This design was run with a modified .lib file in place of the original IHP SG13G2 PDK's. Gate delays, capacitances and power were changed (see the excerpt below), so these are not the results of the original IHP SG13G2. The PDK's .lef, .gds and wire RC files are unchanged.

--- src/rtl/freq_meter_pkg.sv ---
// Shared types for the frequency meter: gate encodings, FSM states, averaging depth
// and gate scale factors.
package freq_meter_pkg;

    typedef enum logic [1:0] {
        GATE_1S    = 2'b00,
        GATE_100MS = 2'b01,
        GATE_10MS  = 2'b10
    } gate_e;

    typedef enum logic [1:0] {
        S_IDLE,
        S_GATE,
        S_SCALE,
        S_OUT
    } state_e;

    localparam int unsigned AVG_DEPTH = 4;

    // The reserved code 2'b11 behaves as a 1 s gate.
    function automatic gate_e norm_gate(input logic [1:0] sel);
        case (sel)
            2'b01:   return GATE_100MS;
            2'b10:   return GATE_10MS;
            default: return GATE_1S;
        endcase
    endfunction

    function automatic int unsigned gate_scale(input gate_e g);
        case (g)
            GATE_100MS: return 10;
            GATE_10MS:  return 100;
            default:    return 1;
        endcase
    endfunction

endpackage

--- src/rtl/freq_meter_core_schmitt.sv ---
// fm_schmitt: registers each ADC sample on the strobe, applies hysteresis and flags
// rising level crossings one clock after the strobe.
module fm_schmitt
    import freq_meter_pkg::*;
#(
    parameter int unsigned DATA_W = 8
) (
    input  logic              clk,
    input  logic              rstn,
    input  logic              i_stb,
    input  logic [DATA_W-1:0] i_data,
    input  logic [DATA_W-1:0] i_thr_hi,
    input  logic [DATA_W-1:0] i_thr_lo,
    output logic [DATA_W-1:0] o_sample,
    output logic              o_vld,
    output logic              o_rise
);
    logic [DATA_W-1:0] r_sample;
    logic              r_level;
    logic              r_vld;
    logic              r_rise;
    logic              w_level_nxt;

    always_comb begin
        w_level_nxt = r_level;
        if (i_data >= i_thr_hi)
            w_level_nxt = 1'b1;
        else if (i_data <= i_thr_lo)
            w_level_nxt = 1'b0;
    end

    always_ff @(posedge clk or negedge rstn) begin
        if (!rstn) begin
            r_sample <= '0;
            r_level  <= 1'b0;
            r_vld    <= 1'b0;
            r_rise   <= 1'b0;
        end else begin
            r_vld  <= i_stb;
            r_rise <= i_stb & w_level_nxt & ~r_level;
            if (i_stb) begin
                r_sample <= i_data;
                r_level  <= w_level_nxt;
            end
        end
    end

    assign o_sample = r_sample;
    assign o_vld    = r_vld;
    assign o_rise   = r_rise;

endmodule

--- src/rtl/freq_meter_core.sv ---
// freq_meter_core: ADC clock generation, gated edge counting and Vpp measurement.
// Optional FREQ_METER_AVG_EN reports the mean of the last AVG_DEPTH gate results.
module freq_meter_core
    import freq_meter_pkg::*;
#(
    parameter int unsigned DATA_W = 8,
    parameter int unsigned CLK_HZ = 27_000_000,
    parameter int unsigned AD_DIV = 2,
    parameter int unsigned FREQ_W = 32
) (
    input  logic              clk,
    input  logic              rstn,
    input  logic              en,
    input  logic [1:0]        gate_sel,
    input  logic [DATA_W-1:0] thr_hi,
    input  logic [DATA_W-1:0] thr_lo,
    output logic              ad_clk,
    input  logic [DATA_W-1:0] ad_data,
    output logic [FREQ_W-1:0] freq_hz,
    output logic [DATA_W-1:0] vpp,
    output logic              meas_valid,
    output logic              overflow,
    output logic              busy
);
    localparam int unsigned HALF       = AD_DIV / 2;
    localparam int unsigned DIV_W      = (HALF > 1) ? $clog2(HALF) : 1;
    localparam int unsigned GCNT_W     = $clog2(CLK_HZ);
    localparam int unsigned XW         = FREQ_W + 7;
    localparam int unsigned LOAD_1S    = CLK_HZ / gate_scale(GATE_1S) - 1;
    localparam int unsigned LOAD_100MS = CLK_HZ / gate_scale(GATE_100MS) - 1;
    localparam int unsigned LOAD_10MS  = CLK_HZ / gate_scale(GATE_10MS) - 1;

    logic [DIV_W-1:0]  r_div;
    logic              r_ad_clk;
    logic              w_div_end;
    logic              w_stb;

    assign w_div_end = (r_div == DIV_W'(HALF - 1));
    assign w_stb     = w_div_end & ~r_ad_clk;

    always_ff @(posedge clk or negedge rstn) begin
        if (!rstn) begin
            r_div    <= '0;
            r_ad_clk <= 1'b0;
        end else if (w_div_end) begin
            r_div    <= '0;
            r_ad_clk <= ~r_ad_clk;
        end else begin
            r_div <= r_div + DIV_W'(1);
        end
    end

    logic [DATA_W-1:0] w_sample;
    logic              w_vld;
    logic              w_rise;

    fm_schmitt #(.DATA_W(DATA_W)) u_schmitt (
        .clk      (clk),
        .rstn     (rstn),
        .i_stb    (w_stb),
        .i_data   (ad_data),
        .i_thr_hi (thr_hi),
        .i_thr_lo (thr_lo),
        .o_sample (w_sample),
        .o_vld    (w_vld),
        .o_rise   (w_rise)
    );

    state_e            r_state;
    gate_e             r_gsel;
    logic [GCNT_W-1:0] r_gcnt;
    logic [FREQ_W-1:0] r_cnt;
    logic              r_ovf;
    logic [DATA_W-1:0] r_min;
    logic [DATA_W-1:0] r_max;
    logic              r_seen;
    logic [FREQ_W-1:0] r_freq;
    logic [DATA_W-1:0] r_vpp;
    logic              r_ovf_out;
    logic              r_valid;
    logic              r_busy;

    gate_e             w_gsel_nxt;
    logic [GCNT_W-1:0] w_gload;
    logic              w_start;
    logic [XW-1:0]     w_x;
    logic [XW-1:0]     w_x10;
    logic [XW-1:0]     w_prod;
    logic              w_sat;
    logic [FREQ_W-1:0] w_res;
    logic              w_ovf_nxt;
    logic [DATA_W-1:0] w_vpp;

    assign w_gsel_nxt = norm_gate(gate_sel);
    assign w_start    = en && ((r_state == S_IDLE) || (r_state == S_OUT));

    always_comb begin
        case (w_gsel_nxt)
            GATE_100MS: w_gload = GCNT_W'(LOAD_100MS);
            GATE_10MS:  w_gload = GCNT_W'(LOAD_10MS);
            default:    w_gload = GCNT_W'(LOAD_1S);
        endcase
    end

    // x10 = x<<3 + x<<1; x100 applies the same step twice
    always_comb begin
        w_x   = XW'(r_cnt);
        w_x10 = (w_x << 3) + (w_x << 1);
        case (r_gsel)
            GATE_100MS: w_prod = w_x10;
            GATE_10MS:  w_prod = (w_x10 << 3) + (w_x10 << 1);
            default:    w_prod = w_x;
        endcase
        w_sat     = |w_prod[XW-1:FREQ_W];
        w_res     = w_sat ? '1 : w_prod[FREQ_W-1:0];
        w_ovf_nxt = r_ovf | w_sat;
        w_vpp     = r_seen ? (r_max - r_min) : '0;
    end

`ifdef FREQ_METER_AVG_EN
    localparam int unsigned SUM_W = FREQ_W + 2;
    localparam int unsigned HCW   = $clog2(AVG_DEPTH);

    logic [AVG_DEPTH-2:0][FREQ_W-1:0] r_hist;
    logic [AVG_DEPTH-2:0]             r_hovf;
    logic [HCW-1:0]                   r_hcnt;
    logic [SUM_W-1:0]                 w_sum;
    logic                             w_hovf;

    always_comb begin
        w_sum  = SUM_W'(w_res);
        w_hovf = w_ovf_nxt;
        for (int unsigned i = 0; i < AVG_DEPTH - 1; i++) begin
            w_sum  = w_sum + SUM_W'(r_hist[i]);
            w_hovf = w_hovf | r_hovf[i];
        end
    end
`endif

    always_ff @(posedge clk or negedge rstn) begin
        if (!rstn) begin
            r_state   <= S_IDLE;
            r_gsel    <= GATE_1S;
            r_gcnt    <= '0;
            r_cnt     <= '0;
            r_ovf     <= 1'b0;
            r_min     <= '1;
            r_max     <= '0;
            r_seen    <= 1'b0;
            r_freq    <= '0;
            r_vpp     <= '0;
            r_ovf_out <= 1'b0;
            r_valid   <= 1'b0;
            r_busy    <= 1'b0;
`ifdef FREQ_METER_AVG_EN
            r_hist    <= '0;
            r_hovf    <= '0;
            r_hcnt    <= '0;
`endif
        end else begin
            r_valid <= 1'b0;
            case (r_state)
                S_IDLE: r_busy <= 1'b0;
                S_GATE: begin
                    if (!en) begin
                        r_state <= S_IDLE;
                        r_busy  <= 1'b0;
                    end else begin
                        r_gcnt <= r_gcnt - GCNT_W'(1);
                        if (w_rise) begin
                            if (&r_cnt)
                                r_ovf <= 1'b1;
                            else
                                r_cnt <= r_cnt + FREQ_W'(1);
                        end
                        if (w_vld) begin
                            r_seen <= 1'b1;
                            if (w_sample < r_min) r_min <= w_sample;
                            if (w_sample > r_max) r_max <= w_sample;
                        end
                        if (r_gcnt == '0) begin
                            r_state <= S_SCALE;
                            r_busy  <= 1'b0;
                        end
                    end
                end
                S_SCALE: begin
                    r_state <= S_OUT;
`ifdef FREQ_METER_AVG_EN
                    r_hist <= {r_hist[AVG_DEPTH-3:0], w_res};
                    r_hovf <= {r_hovf[AVG_DEPTH-3:0], w_ovf_nxt};
                    if (r_hcnt == HCW'(AVG_DEPTH - 1)) begin
                        r_freq    <= w_sum[SUM_W-1:2];
                        r_vpp     <= w_vpp;
                        r_ovf_out <= w_hovf;
                        r_valid   <= 1'b1;
                    end else begin
                        r_hcnt <= r_hcnt + HCW'(1);
                    end
`else
                    r_freq    <= w_res;
                    r_vpp     <= w_vpp;
                    r_ovf_out <= w_ovf_nxt;
                    r_valid   <= 1'b1;
`endif
                end
                default: r_state <= S_IDLE;
            endcase
            // Starting a gate overrides the idle/out handling above.
            if (w_start) begin
                r_state <= S_GATE;
                r_busy  <= 1'b1;
                r_gsel  <= w_gsel_nxt;
                r_gcnt  <= w_gload;
                r_cnt   <= '0;
                r_ovf   <= 1'b0;
                r_min   <= '1;
                r_max   <= '0;
                r_seen  <= 1'b0;
`ifdef FREQ_METER_AVG_EN
                if ((r_state == S_IDLE) || (w_gsel_nxt != r_gsel))
                    r_hcnt <= '0;
`endif
            end
        end
    end

    assign ad_clk     = r_ad_clk;
    assign freq_hz    = r_freq;
    assign vpp        = r_vpp;
    assign meas_valid = r_valid;
    assign overflow   = r_ovf_out;
    assign busy       = r_busy;

endmodule

--- config.mk ---
export PLATFORM = ihp-sg13g2
export DESIGN_NAME = freq_meter_core
export DESIGN_NICKNAME = d
export VERILOG_FILES = /design/src/rtl/freq_meter_pkg.sv /design/src/rtl/freq_meter_core_schmitt.sv /design/src/rtl/freq_meter_core.sv
export SDC_FILE = /design/constraint.sdc
export NUM_CORES = 1
export LEC_CHECK = 0
export BUFFER_PORTS_ARGS = -buffer_cell sg13g2_buf_4
export CORE_MARGIN = 22
export CORE_UTILIZATION = 45
export DETAILED_ROUTE_END_ITERATION = 10
export LIB_FILES = /design/modified/sg13g2_stdcell_typ_1p20V_25C.lib
export PLACE_DENSITY_LB_ADDON = 0.12
export SYNTH_ARGS = -nofsm -noshare
export SYNTH_HDL_FRONTEND = slang
export SYNTH_HIERARCHICAL = 1
export SYNTH_SLANG_ARGS = --single-unit
--- constraint.sdc ---
create_clock -name clk -period 3.75 [get_ports clk]
set_input_delay 0.5625 -clock clk [delete_from_list [all_inputs] [get_ports clk]]
set_output_delay 0.5625 -clock clk [all_outputs]
set_load 0.02 [all_outputs]
--- ihp-sg13g2_excerpts/config.mk ---
# From ihp-sg13g2/config.mk (excerpt)
# A value set with ?= is a default, which the design's own settings replace.
export DONT_USE_CELLS += \
sg13g2_lgcp_1 \
sg13g2_sighold \
sg13g2_slgcp_1 \
sg13g2_dfrbp_2
export MIN_ROUTING_LAYER    ?= Metal2
export MAX_ROUTING_LAYER    ?= Metal5
--- ihp-sg13g2_excerpts/tech.lef ---
# From ihp-sg13g2/lef/sg13g2_tech.lef (excerpt)
LAYER Metal2
  TYPE ROUTING ;
  DIRECTION VERTICAL ;
  PITCH 0.48 ;
  WIDTH 0.20 ;
END Metal2
LAYER Metal3
  TYPE ROUTING ;
  DIRECTION HORIZONTAL ;
  PITCH 0.42 ;
  WIDTH 0.20 ;
END Metal3
LAYER Metal4
  TYPE ROUTING ;
  DIRECTION VERTICAL ;
  PITCH 0.48 ;
  WIDTH 0.20 ;
END Metal4
LAYER Metal5
  TYPE ROUTING ;
  DIRECTION HORIZONTAL ;
  PITCH 0.42 ;
  WIDTH 0.20 ;
END Metal5
# From ihp-sg13g2/lef/sg13g2_stdcell.lef (excerpt)
SITE CoreSite
  CLASS CORE ;
  SIZE 0.48 BY 3.78 ;
END CoreSite
--- ihp-sg13g2_excerpts/setRC.tcl ---
# From ihp-sg13g2/setRC.tcl (excerpt)
# kohm/um and pF/um, for estimates until the routed wires are extracted.
set_layer_rc -layer Metal2 -resistance 2.53519E-03 -capacitance 1.69121E-04
set_layer_rc -layer Metal3 -resistance 1.54329E-03 -capacitance 1.82832E-04
set_layer_rc -layer Metal4 -resistance 6.31424E-04 -capacitance 1.66454E-04
set_layer_rc -layer Metal5 -resistance 6.84051E-04 -capacitance 8.57431E-05
set_wire_rc -signal -resistance 2.07259E-03 -capacitance 1.73072E-04
set_wire_rc -clock -resistance 2.48603E-03 -capacitance 1.44812E-04
--- ihp-sg13g2_excerpts/modified/cells.lib ---
/* Modified .lib (not the original IHP SG13G2 values) */
/* An excerpt, not the whole library; the values are the modified ones that the flow read. It holds,
   for a selection of cell families, the type with the most total area after synthesis of the first
   run. Some cells of the worst setup path after synthesis of the first run are included. Some of
   that path's arcs have their delay table, with only the index points near the path's slews and
   loads. Where several tables fit an arc's edges, the slowest sets its delay; tables that set no
   delay on this path are left out. Further tables are examples, with their first few index points
   only. Everything else is left out. */
/* /design/modified/sg13g2_stdcell_typ_1p20V_25C.lib (modified) */
library (sg13g2_stdcell_typ_1p20V_25C) {
  delay_model : table_lookup;
  capacitive_load_unit (1,pf);
  leakage_power_unit : "1pW";
  time_unit : "1ns";
  voltage_unit : "1V";
  nom_voltage : 1.2;
  power_lut_template (POWER_7x7ds1) {
    variable_1 : input_transition_time;
    variable_2 : total_output_net_capacitance;
  }
  lu_table_template (TIMING_DELAY_7x7ds1) {
    variable_1 : input_net_transition;
    variable_2 : total_output_net_capacitance;
  }
  power_lut_template (passive_POWER_7x1ds1) {
    variable_1 : input_transition_time;
  }
  cell (sg13g2_a21oi_1) {
    area : 9.072;
    cell_leakage_power : 41.2117;
    pin (Y) {
      direction : "output";
      function : "!((A1*A2)+B1)";
      timing () {
        related_pin : "A2";
        timing_sense : negative_unate;
        timing_type : combinational;
        cell_fall (TIMING_DELAY_7x7ds1) {
          index_1 ("0.0186, 0.0966");
          index_2 ("0.001, 0.0234, 0.039");
          values ( \
            "0.0664641, 0.210129, 0.307425", \
            "0.110238, 0.266886, 0.364988" \
          );
        }
      }
    }
    pin (A1) {
      direction : "input";
      capacitance : 0.00316462;
    }
    pin (A2) {
      direction : "input";
      capacitance : 0.00320196;
    }
    pin (B1) {
      direction : "input";
      capacitance : 0.0030222;
    }
  }
  cell (sg13g2_and2_1) {
    area : 9.072;
    cell_leakage_power : 82.566;
    pin (X) {
      direction : "output";
      function : "(A*B)";
      timing () {
        related_pin : "A";
        timing_sense : positive_unate;
        timing_type : combinational;
        cell_rise (TIMING_DELAY_7x7ds1) {
          index_1 ("0.0186, 0.0966");
          index_2 ("0.001, 0.0234, 0.039");
          values ( \
            "0.0742532, 0.151292, 0.200239", \
            "0.110306, 0.188434, 0.237297" \
          );
        }
      }
    }
    pin (A) {
      direction : "input";
      capacitance : 0.0021866;
    }
    pin (B) {
      direction : "input";
      capacitance : 0.00218106;
    }
  }
  cell (sg13g2_buf_1) {
    area : 7.2576;
    cell_leakage_power : 75.0156;
    pin (X) {
      direction : "output";
      function : "A";
    }
    pin (A) {
      direction : "input";
      capacitance : 0.00176544;
    }
  }
  cell (sg13g2_buf_16) {
    area : 45.36;
    pin (X) {
      direction : "output";
      function : "A";
      timing () {
        related_pin : "A";
        timing_sense : positive_unate;
        timing_type : combinational;
        cell_fall (TIMING_DELAY_7x7ds1) {
          index_1 ("0.0186, 0.0966");
          index_2 ("0.001, 0.3744");
          values ( \
            "0.074485, 0.152881", \
            "0.118185, 0.198108" \
          );
        }
      }
    }
    pin (A) {
      direction : "input";
      capacitance : 0.0132989;
    }
  }
  cell (sg13g2_dfrbpq_1) {
    area : 48.9888;
    cell_leakage_power : 188.891;
    pin (Q) {
      direction : "output";
      function : "IQ";
      timing () {
        related_pin : "CLK";
        timing_sense : non_unate;
        timing_type : rising_edge;
        cell_rise (TIMING_DELAY_7x7ds1) {
          index_1 ("0.0186, 0.0966, 0.174");
          index_2 ("0.001, 0.0234");
          values ( \
            "0.201642, 0.285807", \
            "0.250109, 0.335016", \
            "0.283222, 0.367973" \
          );
        }
      }
    }
    pin (CLK) {
      direction : "input";
      capacitance : 0.00227114;
      internal_power () {
        rise_power (passive_POWER_7x1ds1) {
          index_1 ("0.0186, 0.0966");
          values ( \
            "0.00916884, 0.00884821" \
          );
        }
      }
    }
    pin (D) {
      direction : "input";
      capacitance : 0.00116409;
    }
    pin (RESET_B) {
      direction : "input";
      capacitance : 0.00417106;
    }
    ff (IQ,IQN) {
      clear : "RESET_B'";
      clocked_on : "CLK";
      next_state : "D";
    }
  }
  cell (sg13g2_inv_1) {
    area : 5.4432;
    cell_leakage_power : 35.9118;
    pin (Y) {
      direction : "output";
      function : "!(A)";
      timing () {
        related_pin : "A";
        timing_sense : negative_unate;
        timing_type : combinational;
        cell_rise (TIMING_DELAY_7x7ds1) {
          index_1 ("0.0186, 0.0966");
          index_2 ("0.001, 0.0234");
          values ( \
            "0.0263228, 0.108668", \
            "0.0509868, 0.163045" \
          );
        }
      }
    }
    pin (A) {
      direction : "input";
      capacitance : 0.00306817;
    }
  }
  cell (sg13g2_mux2_1) {
    area : 18.144;
    cell_leakage_power : 165.047;
    pin (X) {
      direction : "output";
      function : "(!S*A0)+(S*A1)";
      timing () {
        related_pin : "S";
        timing_sense : negative_unate;
        timing_type : combinational;
        when : "(A0 * !A1)";
        cell_fall (TIMING_DELAY_7x7ds1) {
          index_1 ("0.0186, 0.0966");
          index_2 ("0.001, 0.0234");
          values ( \
            "0.181575, 0.268136", \
            "0.22531, 0.311776" \
          );
        }
      }
    }
    pin (A0) {
      direction : "input";
      capacitance : 0.00272494;
    }
    pin (A1) {
      direction : "input";
      capacitance : 0.00282692;
    }
    pin (S) {
      direction : "input";
      capacitance : 0.0049493;
    }
  }
  cell (sg13g2_nand2_1) {
    area : 7.2576;
    cell_leakage_power : 37.373;
    pin (Y) {
      direction : "output";
      function : "!(A*B)";
    }
    pin (A) {
      direction : "input";
      capacitance : 0.00239532;
    }
    pin (B) {
      direction : "input";
      capacitance : 0.00247184;
    }
  }
  cell (sg13g2_nand2_2) {
    area : 10.8864;
    pin (Y) {
      direction : "output";
      function : "!(A*B)";
      timing () {
        related_pin : "B";
        timing_sense : negative_unate;
        timing_type : combinational;
        cell_rise (TIMING_DELAY_7x7ds1) {
          index_1 ("0.0966, 0.174");
          index_2 ("0.001, 0.0468");
          values ( \
            "0.0658431, 0.18023", \
            "0.0826192, 0.226862" \
          );
        }
      }
    }
    pin (A) {
      direction : "input";
      capacitance : 0.00464104;
    }
    pin (B) {
      direction : "input";
      capacitance : 0.0047419;
    }
  }
  cell (sg13g2_nor2_1) {
    area : 7.2576;
    cell_leakage_power : 29.0232;
    pin (Y) {
      direction : "output";
      function : "!(A+B)";
      timing () {
        related_pin : "B";
        timing_sense : negative_unate;
        timing_type : combinational;
        cell_rise (TIMING_DELAY_7x7ds1) {
          index_1 ("0.0186, 0.0966, 0.174");
          index_2 ("0.001, 0.0234, 0.039");
          values ( \
            "0.0450135, 0.213213, 0.327631", \
            "0.0740642, 0.258049, 0.372594", \
            "0.0897562, 0.30029, 0.41647" \
          );
        }
      }
    }
    pin (A) {
      direction : "input";
      capacitance : 0.00237173;
    }
    pin (B) {
      direction : "input";
      capacitance : 0.00227687;
    }
  }
  cell (sg13g2_o21ai_1) {
    area : 9.072;
    cell_leakage_power : 78.5168;
    pin (Y) {
      direction : "output";
      function : "!((A1+A2)*B1)";
      timing () {
        related_pin : "A1";
        timing_sense : negative_unate;
        timing_type : combinational;
        cell_fall (TIMING_DELAY_7x7ds1) {
          index_1 ("0.0186, 0.0966");
          index_2 ("0.001, 0.0234");
          values ( \
            "0.041245, 0.125832", \
            "0.0651589, 0.157134" \
          );
        }
      }
      internal_power () {
        related_pin : "B1";
        rise_power (POWER_7x7ds1) {
          index_1 ("0.0186, 0.0966");
          index_2 ("0.001, 0.0234, 0.039");
          values ( \
            "0.0014327, 0.00186716, 0.00186071", \
            "0.00130295, 0.00166749, 0.00170045" \
          );
        }
      }
    }
    pin (A1) {
      direction : "input";
      capacitance : 0.00360756;
    }
    pin (A2) {
      direction : "input";
      capacitance : 0.00357444;
    }
    pin (B1) {
      direction : "input";
      capacitance : 0.0034343;
    }
  }
  cell (sg13g2_or2_1) {
    area : 9.072;
    cell_leakage_power : 45.958;
    pin (X) {
      direction : "output";
      function : "(A+B)";
    }
    pin (A) {
      direction : "input";
      capacitance : 0.00224656;
    }
    pin (B) {
      direction : "input";
      capacitance : 0.00209038;
    }
  }
  cell (sg13g2_or3_1) {
    area : 12.7008;
    pin (X) {
      direction : "output";
      function : "(A+B+C)";
      timing () {
        related_pin : "B";
        timing_sense : positive_unate;
        timing_type : combinational;
        cell_fall (TIMING_DELAY_7x7ds1) {
          index_1 ("0.0186, 0.0966, 0.174");
          index_2 ("0.001, 0.0234, 0.039");
          values ( \
            "0.157572, 0.249806, 0.296348", \
            "0.192215, 0.284778, 0.331822", \
            "0.217918, 0.312427, 0.359781" \
          );
        }
      }
    }
    pin (A) {
      direction : "input";
      capacitance : 0.00236075;
    }
    pin (B) {
      direction : "input";
      capacitance : 0.00230014;
    }
    pin (C) {
      direction : "input";
      capacitance : 0.0021868;
    }
  }
  cell (sg13g2_xnor2_1) {
    area : 14.5152;
    cell_leakage_power : 109.07;
    pin (Y) {
      direction : "output";
      function : "!(A^B)";
      timing () {
        related_pin : "A";
        timing_sense : non_unate;
        timing_type : combinational;
        cell_rise (TIMING_DELAY_7x7ds1) {
          index_1 ("0.0186, 0.0966");
          index_2 ("0.001, 0.0234, 0.039");
          values ( \
            "0.0538521, 0.184551, 0.273584", \
            "0.0811184, 0.216397, 0.30579" \
          );
        }
      }
      internal_power () {
        related_pin : "B";
        rise_power (POWER_7x7ds1) {
          index_1 ("0.0186, 0.0966");
          index_2 ("0.001, 0.0234");
          values ( \
            "0.00525008, 0.00522826", \
            "0.00502753, 0.00513158" \
          );
        }
      }
    }
    pin (A) {
      direction : "input";
      capacitance : 0.00567801;
    }
    pin (B) {
      direction : "input";
      capacitance : 0.00513919;
    }
  }
}
The following results are with the modified .lib, not the original.
Use of the excerpt's cells after synthesis of the first run --
Instances and area:
- dfrbpq_1 | count 134, area of all instances 6564.5 um^2
- o21ai_1 | count 265, area of all instances 2404.1 um^2
- xnor2_1 | count 116, area of all instances 1683.8 um^2
- a21oi_1 | count 177, area of all instances 1605.7 um^2
- nor2_1 | count 221, area of all instances 1603.9 um^2
- nand2_1 | count 217, area of all instances 1574.9 um^2
- buf_1 | count 212, area of all instances 1538.6 um^2
- inv_1 | count 119, area of all instances 647.7 um^2
- mux2_1 | count 25, area of all instances 453.6 um^2
- and2_1 | count 48, area of all instances 435.5 um^2
- or2_1 | count 27, area of all instances 244.9 um^2
- or3_1 | count 9, area of all instances 114.3 um^2
- buf_16 | count 2, area of all instances 90.7 um^2
- nand2_2 | count 3, area of all instances 32.7 um^2
- other types (28) | count 760, area of all instances 8630.4 um^2
- total | count 2335, area of all instances 27625.3 um^2

Worst setup path after synthesis of the first run, arc by arc --
No wires, ideal clock.
Start of the path: kind register -> register, launch clock arrival 0.0000 ns
Arcs:
- dfrbpq_1 | pins CLK to Q, edges rise to rise, slew at the input 0.0000 ns, load 0.0030 pF, cell delay 0.1976 ns
- buf_4 | pins A to X, edges rise to rise, slew at the input 0.0321 ns, load 0.0139 pF, cell delay 0.1046 ns
- buf_4 | pins A to X, edges rise to rise, slew at the input 0.0377 ns, load 0.0238 pF, cell delay 0.1177 ns
- nand3b_1 | pins C to Y, edges rise to fall, slew at the input 0.0490 ns, load 0.0056 pF, cell delay 0.1324 ns
- nor2_1 | pins B to Y, edges fall to rise, slew at the input 0.1007 ns, load 0.0031 pF, cell delay 0.0921 ns
- a221oi_1 | pins C1 to Y, edges rise to fall, slew at the input 0.0763 ns, load 0.0020 pF, cell delay 0.0710 ns
- buf_2 | pins A to X, edges fall to fall, slew at the input 0.1097 ns, load 0.0263 pF, cell delay 0.1608 ns
- o21ai_1 | pins A1 to Y, edges fall to rise, slew at the input 0.0642 ns, load 0.0098 pF, cell delay 0.1298 ns
- buf_8 | pins A to X, edges rise to rise, slew at the input 0.1206 ns, load 0.0364 pF, cell delay 0.1363 ns
- mux2_1 | pins S to X, edges rise to fall, slew at the input 0.0423 ns, load 0.0031 pF, cell delay 0.2030 ns
- a221oi_1 | pins A2 to Y, edges fall to rise, slew at the input 0.0477 ns, load 0.0088 pF, cell delay 0.3041 ns
- a21o_1 | pins A2 to X, edges rise to rise, slew at the input 0.2744 ns, load 0.0035 pF, cell delay 0.2646 ns
- (+3 left out)
- a221oi_1 | pins A2 to Y, edges fall to rise, slew at the input 0.0518 ns, load 0.0060 pF, cell delay 0.2682 ns
- a21o_2 | pins B1 to X, edges rise to rise, slew at the input 0.2219 ns, load 0.0123 pF, cell delay 0.2220 ns
- a21oi_1 | pins A2 to Y, edges rise to fall, slew at the input 0.0710 ns, load 0.0023 pF, cell delay 0.1045 ns
- or3_1 | pins B to X, edges fall to fall, slew at the input 0.0629 ns, load 0.0017 pF, cell delay 0.1803 ns
- buf_1 | pins A to X, edges fall to fall, slew at the input 0.0386 ns, load 0.0083 pF, cell delay 0.0936 ns
- a221oi_1 | pins B2 to Y, edges fall to rise, slew at the input 0.0428 ns, load 0.0033 pF, cell delay 0.2081 ns
- a22oi_1 | pins A2 to Y, edges rise to fall, slew at the input 0.1704 ns, load 0.0070 pF, cell delay 0.1951 ns
- nand2_2 | pins B to Y, edges fall to rise, slew at the input 0.1254 ns, load 0.0067 pF, cell delay 0.0878 ns
- o21ai_1 | pins A1 to Y, edges rise to fall, slew at the input 0.0630 ns, load 0.0066 pF, cell delay 0.0769 ns
- buf_8 | pins A to X, edges fall to fall, slew at the input 0.0633 ns, load 0.0322 pF, cell delay 0.1126 ns
- buf_16 | pins A to X, edges fall to fall, slew at the input 0.0342 ns, load 0.0305 pF, cell delay 0.0894 ns
- a22oi_1 | pins B1 to Y, edges fall to rise, slew at the input 0.0262 ns, load 0.0012 pF, cell delay 0.0926 ns
At the end point: arrival 3.9709 ns, required time 3.5686 ns, path slack -0.4023 ns

The following results are with the modified .lib, not the original.
==> flow_metrics.py, run 1 <==
metrics = {
    "worst_setup_path": {
        "critPathMaxStageDelay_ns": 0.29,
        "cp.buffers_inverters": 12,
        "cp_max_fo": 5,
        "start_kind": "flip-flop",
        "path_class": "flip-flop to flip-flop",
        "crit_top_cell": "buf_1",
        "cp_slowest_cell": "dfrbpq_2",
        "worst_setup_path_end_kind": "flip-flop",
        "critical_path_required_ns": 3.96,
        "crit_cells": 29,
        "cp_top_family": "buffers and inverters",
        "cp.arrival_ns": 4.91,
        "ff2ff_path_depth": 29,
    },
    "status": {
        "violations": "fanout limit, setup timing",
        "status": "complete, but fails checks",
    },
    "pwr": {
        "switching_power_uw": 839,
        "p_leak_nw": 1030,
        "combPwrFrac_pct": 10.3,
        "clkPwrFrac_pct": 45.0,
        "swShare_pct": 20.9,
        "p_int_mw": 3.17,
        "ir_worst_vdd_mv": 10.9,
        "p_seq_share_pct": 44.7,
        "p_per_area_mw_per_mm2": 114,
    },
    "clock_network": {
        "cts.sinks": 134,
        "cts_tree": "built",
        "clockBufferDepth": 3,
        "path_clk_slew_ns": 0.04,
        "cts_made_buffers": 49,
        "htreeDepth": 5,
        "cts_root_buffer": "buf_8",
        "clk_latency_ns": 0.43,
    },
    "placed_design": {
        "hpwlAfterDp_um": 62000,
        "portBuffers": 72,
        "pre_cts_slack_ns": -1.01,
        "gp_congestion": 0.551,
    },
    "drt": {
        "vias": 19220,
        "drt_wl_total_um": 78600,
        "drtIter0Drc": 1381,
        "viasPerCell": 6.22,
        "final_antenna_net_count": 0,
        "drt-pass1-iter-count": 5,
        "drc": 0,
        "wl_per_cell_um": 25.4,
    },
    "timing": {
        "fin_crit_sh_pct": 125,
        "setup_ws_ns": -0.948,
        "finalMaxSlewViolations": 0,
        "hold_viol_final": 0,
        "slew_headroom_pct": 81.4,
        "skew_ns": 0.0174,
        "tightest_slew_ns": 0.466,
        "finalSetupViolations": 33,
        "fmax_mhz": 213,
        "fanout_violations": 1,
        "grt_setup_unrepaired": "true",
        "period_minus_slack_ns": 4.70,
        "fin_tns_setup_ns": -29.44,
    },
    "logic_synthesis": {
        "yosys_most_used_dff": "dfrbpq_1",
        "synthesis.nets": 2364,
        "yosysWarningCount": 4,
        "yosysSeqAreaShare_pct": 23.8,
        "post_synth.cell_area_avg_um2": 11.8,
        "yosysTopAreaCell": "dfrbpq_1",
        "synth.distinct_cells": 42,
        "synth_top_area_share_pct": 23.8,
        "synth_common_cells": "o21ai_1, nor2_1, nand2_1, buf_1, a21oi_1",
        "syn_inst": 2335,
        "synth_most_common_cell": "o21ai_1",
        "ys_ff_latch": 134,
        "synth.cell_area_mm2": 0.0276,
        "synthTopCellsByArea": "dfrbpq_1, o21ai_1, xnor2_1",
    },
    "global_routing": {
        "grt_use_total_pct": 11.8,
        "grt_antenna_before_repair": 0,
        "grt_pass1_wl_um": 121000,
        "grt_overflow": 0,
        "grt_max_degree": 17,
        "grt_pass1_vias": 18647,
    },
    "layout": {
        "fill_cells": 3563,
        "drive_above_1_share_pct": 11.0,
        "seq_area_mm2": 0.00658,
        "nNetsFinal": 3115,
        "diodes": 0,
        "syn_to_final_growth_pct": 27.0,
        "multi_input_comb_area_mm2": 0.0178,
    },
    "floorplanning": {
        "die_area_mm2": 0.0851,
        "die_w_um": 292,
        "taps": 0,
        "pin_count": 73,
        "coreArea_mm2": 0.0609,
        "die_y_um": 292,
        "initial_core_util_pct": 45.4,
        "rows": 65,
    },
    "hold_path": {
        "hp-class": "flip-flop to flip-flop",
        "min_path_cells": 2,
    },
    "job": {
        "cap_violations": 0,
    },
}
## worst min-delay path: stages, from the launching register on
cell and delay, ns:
dfrbpq_1 0.22, nand2_1 0.05, o21ai_1 0.04
## cells in the final DEF (no fill, tap or decap), types with 8 or more instances in the layout
master / Yosys / layout
nor4_2: 6 / 15
nor4_1: 26 / 17
buf_2: 73 / 126
nor2_2: 2 / 9
or2_1: 27 / 27
buf_8: 8 / 45
dfrbpq_1: 134 / 126
nand3b_1: 15 / 15
nor2b_1: 51 / 46
inv_1: 119 / 119
nand4_1: 32 / 32
a21oi_2: 7 / 15
xor2_1: 34 / 34
and4_1: 10 / 10
o21ai_1: 265 / 265
and2_1: 48 / 46
mux2_1: 25 / 25
a22oi_1: 115 / 115
dfrbpq_2: 0 / 8
a21o_1: 51 / 50
nand2_1: 217 / 213
or4_1: 9 / 9
nand3_1: 72 / 72
buf_16: 2 / 19
nand2b_1: 57 / 56
buf_1: 212 / 810
a221oi_1: 67 / 67
a21oi_1: 177 / 169
buf_4: 22 / 72
nor3_1: 67 / 61
xnor2_1: 116 / 116
nor2_1: 221 / 214
and3_1: 25 / 25
or3_1: 9 / 9
## logic make-up (layout without fill, tap and decap cells)
group / after synthesis / in the layout / synth area share [%]
flops: 134 / 134 / 23.8
buf+inv: 439 / 1194 / 12.6
xor+xnor: 150 / 150 / 7.88
mux: 27 / 27 / 1.92
simple gates: 902 / 902 / 28.5
compound gates: 683 / 683 / 25.3
## sequential cells by signal (all words and copies together) (netlist names), 2 cells and up
register            count
freq_hz                32
r_cnt                  32
r_gcnt                 25
r_max                   8
r_min                   8
u_schmitt/o_sample      8
vpp                     8
r_gsel                  2
r_state                 2
## metrics by stage
step	total power [mW]	hold slack (ns)	area [µm²]	instances	util, %
global placement	2.20	0.340	32000	2911	52.6
CTS	4.03	0.335	34800	3084	57.2
detailed placement	2.21	0.349	32000	2911	52.6
global route	4.15	0.325	35100	3090	57.7
finish	4.01	0.354	35100	3090	57.7
floorplan	2.00	0.322	27700	2335	-
## power by group through the flow
stage	Sequential, mW	Combinational, mW	Clock, mW
6_report	1.79	0.411	1.80
5_1_grt	1.80	0.455	1.89
4_1_cts	1.79	0.413	1.82
3_5_place_dp	1.80	0.410	0
3_3_place_gp	1.80	0.402	0
2_1_floorplan	1.79	0.217	0
## path summary, 6_finish.rpt
| path | slack [ns] | start | endpoint |
|---|---|---|---|
| worst max-delay path | -0.95 | r_cnt[2] | freq_hz[4] |
| worst min register to register | 0.35 | vpp[3] | vpp[3] |
| max in group asynchronous | 2.36 | rstn | r_cnt[15] |
| min in group asynchronous | 0.45 | rstn | freq_hz[27] |
| worst max register to register | -0.95 | r_cnt[2] | freq_hz[4] |
| worst min-delay path | 0.35 | vpp[3] | vpp[3] |
## metal layers
metal | GRT usage (%) | wire, µm
Metal5 | 0 | 70
Metal3 | 18.2 | 33800
Metal2 | 29.3 | 39300
Metal4 | 0.943 | 5500
## timing repair
item | in CTS | in global routing
setup buffers | 123 | 21
pin swaps | 46 | 43
hold buffers | 0 | 0
endpoints found under the hold margin | 0 | 0
endpoints found under the setup margin | 43 | 48
gates resized for setup | 67 | 31
## layout make-up
type	instances	share of cell area, %
inverter	122	1.93
clock buffer	55	4.44
multi-input combinational	1762	50.9
timing repair buffer	1017	24.0
sequential	134	18.7
No activity file was read; power rests on OpenSTA's default activity.
==> run 2, diff against run 1 <==
--- a/config.mk
+++ b/config.mk
@@ -6,6 +6,7 @@
 export NUM_CORES = 1
 export LEC_CHECK = 0
 export BUFFER_PORTS_ARGS = -buffer_cell sg13g2_buf_4
+export CORE_ASPECT_RATIO = 1.4
 export CORE_MARGIN = 22
 export CORE_UTILIZATION = 45
 export DETAILED_ROUTE_END_ITERATION = 10
The following results are with the modified .lib, not the original.
==> run 2 against run 1 <==
The flow still finishes with violations (fanout limit, setup timing). Clock power grew 39%. Largest power group unchanged. Sequential power hardly changed. Hold slack gained 0.0026 ns. Final area increased by 0.44%.
==> flow_metrics.py, run 2 (same netlist as run 1, synthesis figures left out) <==
metrics = {
    "status": {
        "status": "complete, but fails checks",
        "violations": "fanout limit, setup timing",
    },
    "worst_setup_path": {
        "r2r_start": "r_cnt[5]",
        "ff2ff_path_depth": 25,
        "r2r_setup_slack_ns": -0.82,
        "start_kind": "flip-flop",
        "worst_setup_path_end_kind": "flip-flop",
        "r2r_end": "freq_hz[19]",
        "cp.arrival_ns": 4.71,
        "path_class": "flip-flop to flip-flop",
        "critical_path_required_ns": 3.89,
        "cp_max_fo": 6,
    },
    "clock_network": {
        "htreeDepth": 5,
        "postCtsHoldBufs": 0,
        "clockBufferDepth": 3,
        "path_clk_slew_ns": 0.02,
        "cts_made_buffers": 49,
        "cts_tree": "built",
        "clk_latency_ns": 0.33,
        "cts_root_buffer": "buf_16",
        "cts.sinks": 134,
    },
    "timing": {
        "finalMaxSlewViolations": 0,
        "fmax_mhz": 219,
        "setup_ws_ns": -0.823,
        "period_minus_slack_ns": 4.57,
        "fin_crit_sh_pct": 122,
        "fanout_violations": 1,
        "grt_setup_unrepaired": "true",
        "tightest_slew_ns": 0.644,
        "fin_tns_setup_ns": -25.28,
        "finalSetupViolations": 33,
        "slew_headroom_pct": 74.3,
        "skew_ns": 0.0117,
        "hold_viol_final": 0,
    },
    "floorplanning": {
        "coreArea_mm2": 0.0609,
        "taps": 0,
        "die_y_um": 337,
        "die_w_um": 253,
        "initial_core_util_pct": 45.4,
        "rows": 77,
        "die_area_mm2": 0.0854,
        "pin_count": 73,
    },
    "placed_design": {
        "portBuffers": 72,
        "gp_congestion": 0.547,
        "hpwlAfterDp_um": 64500,
        "pre_cts_slack_ns": -1.02,
    },
    "hold_path": {
        "min_path_cells": 2,
        "hp-class": "flip-flop to flip-flop",
        "whs_endpoint": "r_gcnt[11]",
        "hp-start": "r_gcnt[11]",
    },
    "global_routing": {
        "grt_use_total_pct": 12.0,
        "grt_pass1_wl_um": 120000,
        "grt_antenna_before_repair": 0,
        "grt_pass1_vias": 17837,
        "grt_overflow": 0,
        "grt_max_degree": 17,
    },
    "layout": {
        "final_common_cell": "buf_1",
        "drive_above_1_share_pct": 12.4,
        "layout_common_cells": "buf_1, o21ai_1, nor2_1, nand2_1, a21oi_1",
        "syn_to_final_growth_pct": 27.6,
        "nNetsFinal": 3034,
        "utilization_pct": 57.9,
        "diodes": 0,
    },
    "drt": {
        "drtIter0Drc": 1616,
        "drt-pass1-iter-count": 5,
        "wl_per_cell_um": 26.4,
        "final_antenna_net_count": 0,
        "vias": 19427,
        "drc": 0,
        "drt_wl_total_um": 79400,
        "viasPerCell": 6.46,
    },
    "pwr": {
        "p_per_area_mw_per_mm2": 134,
        "p_int_mw": 3.79,
        "p_leak_nw": 1030,
        "clkPwrFrac_pct": 53.2,
        "combPwrFrac_pct": 8.8,
        "p_seq_share_pct": 38.0,
        "swShare_pct": 19.4,
        "total_power_mw": 4.71,
        "ir_worst_vdd_mv": 2.50,
        "switching_power_uw": 915,
    },
    "job": {
        "cap_violations": 0,
    },
}
## run 2: cell types whose count changed in the layout (fill, tap and decap cells not counted), sizes merged
cell	previous run	this run
buf	1072	991
## run 2: power by group through the flow
stage,logic (mW),clock network [mW],registers (mW)
3_3_place_gp,0.403,0,1.80
3_5_place_dp,0.411,0,1.80
2_1_floorplan,0.217,0,1.79
6_report,0.414,2.51,1.79
4_1_cts,0.414,2.52,1.79
5_1_grt,0.459,2.60,1.80
## run 2: worst max-delay path: stages, from the launching register on
cell	delay, ns
dfrbpq_2	0.27
buf_2	0.12
nand2b_1	0.09
o21ai_1	0.10
a221oi_1	0.14
buf_2	0.14
o21ai_1	0.16
buf_2	0.16
buf_2	0.15
a21o_1	0.26
nand2_2	0.11
a221oi_1	0.30
buf_2	0.17
xnor2_1	0.10
buf_2	0.14
nand4_1	0.21
a21o_2	0.32
a21oi_2	0.18
a21oi_2	0.14
a221oi_1	0.30
a22oi_1	0.23
nand2_2	0.10
buf_4	0.15
buf_4	0.14
o21ai_1	0.07
a22oi_1	0.13
## run 2: area by class of cell
type                            count  area, µm²
Fill cell                        3628      25700
Multi-Input combinational cell   1762      17800
Timing Repair Buffer              936       7930
Sequential cell                   134       6580
Clock buffer                       55       2280
Inverter                          122        689
## run 2: per-stage QoR
stage          cell area (µm²)  cells  hold slack, ns
2_1_floorplan            27700   2335           0.322
3_3_place_gp             32000   2900           0.339
3_5_place_dp             32000   2900           0.342
4_1_cts                  34600   2968           0.355
5_1_grt                  35200   3009           0.375
6_report                 35200   3009           0.357
## run 2: timing repair
action                                  CTS  global route
pin swaps                                27            72
cloned                                    0             0
setup buffers                            13            42
endpoints found under the hold margin     0             0
gates resized for setup                  43            79
endpoints found under the setup margin   41            57
## run 2: how the worst max path moves through the flow
| stage | startpoint | end | cells past startpoint |
|---|---|---|---|
| 2_1_floorplan | r_cnt[5] | freq_hz[7] | 27 |
| 3_3_place_gp | r_cnt[4] | freq_hz[16] | 23 |
| 3_5_place_dp | r_cnt[5] | freq_hz[23] | 23 |
| 4_1_cts | r_cnt[5] | freq_hz[10] | 25 |
| 5_1_grt | r_cnt[3] | freq_hz[10] | 27 |
| 6_report | r_cnt[5] | freq_hz[19] | 25 |
## run 2: layer usage
layer   routed length [µm]  vias up  GRT usage [%]
Metal1                   -     9452              -
Metal5                  74        -              0
Metal4                8180       10           1.40
Metal3               30500     1038           16.0
Metal2               40600     8927           32.8
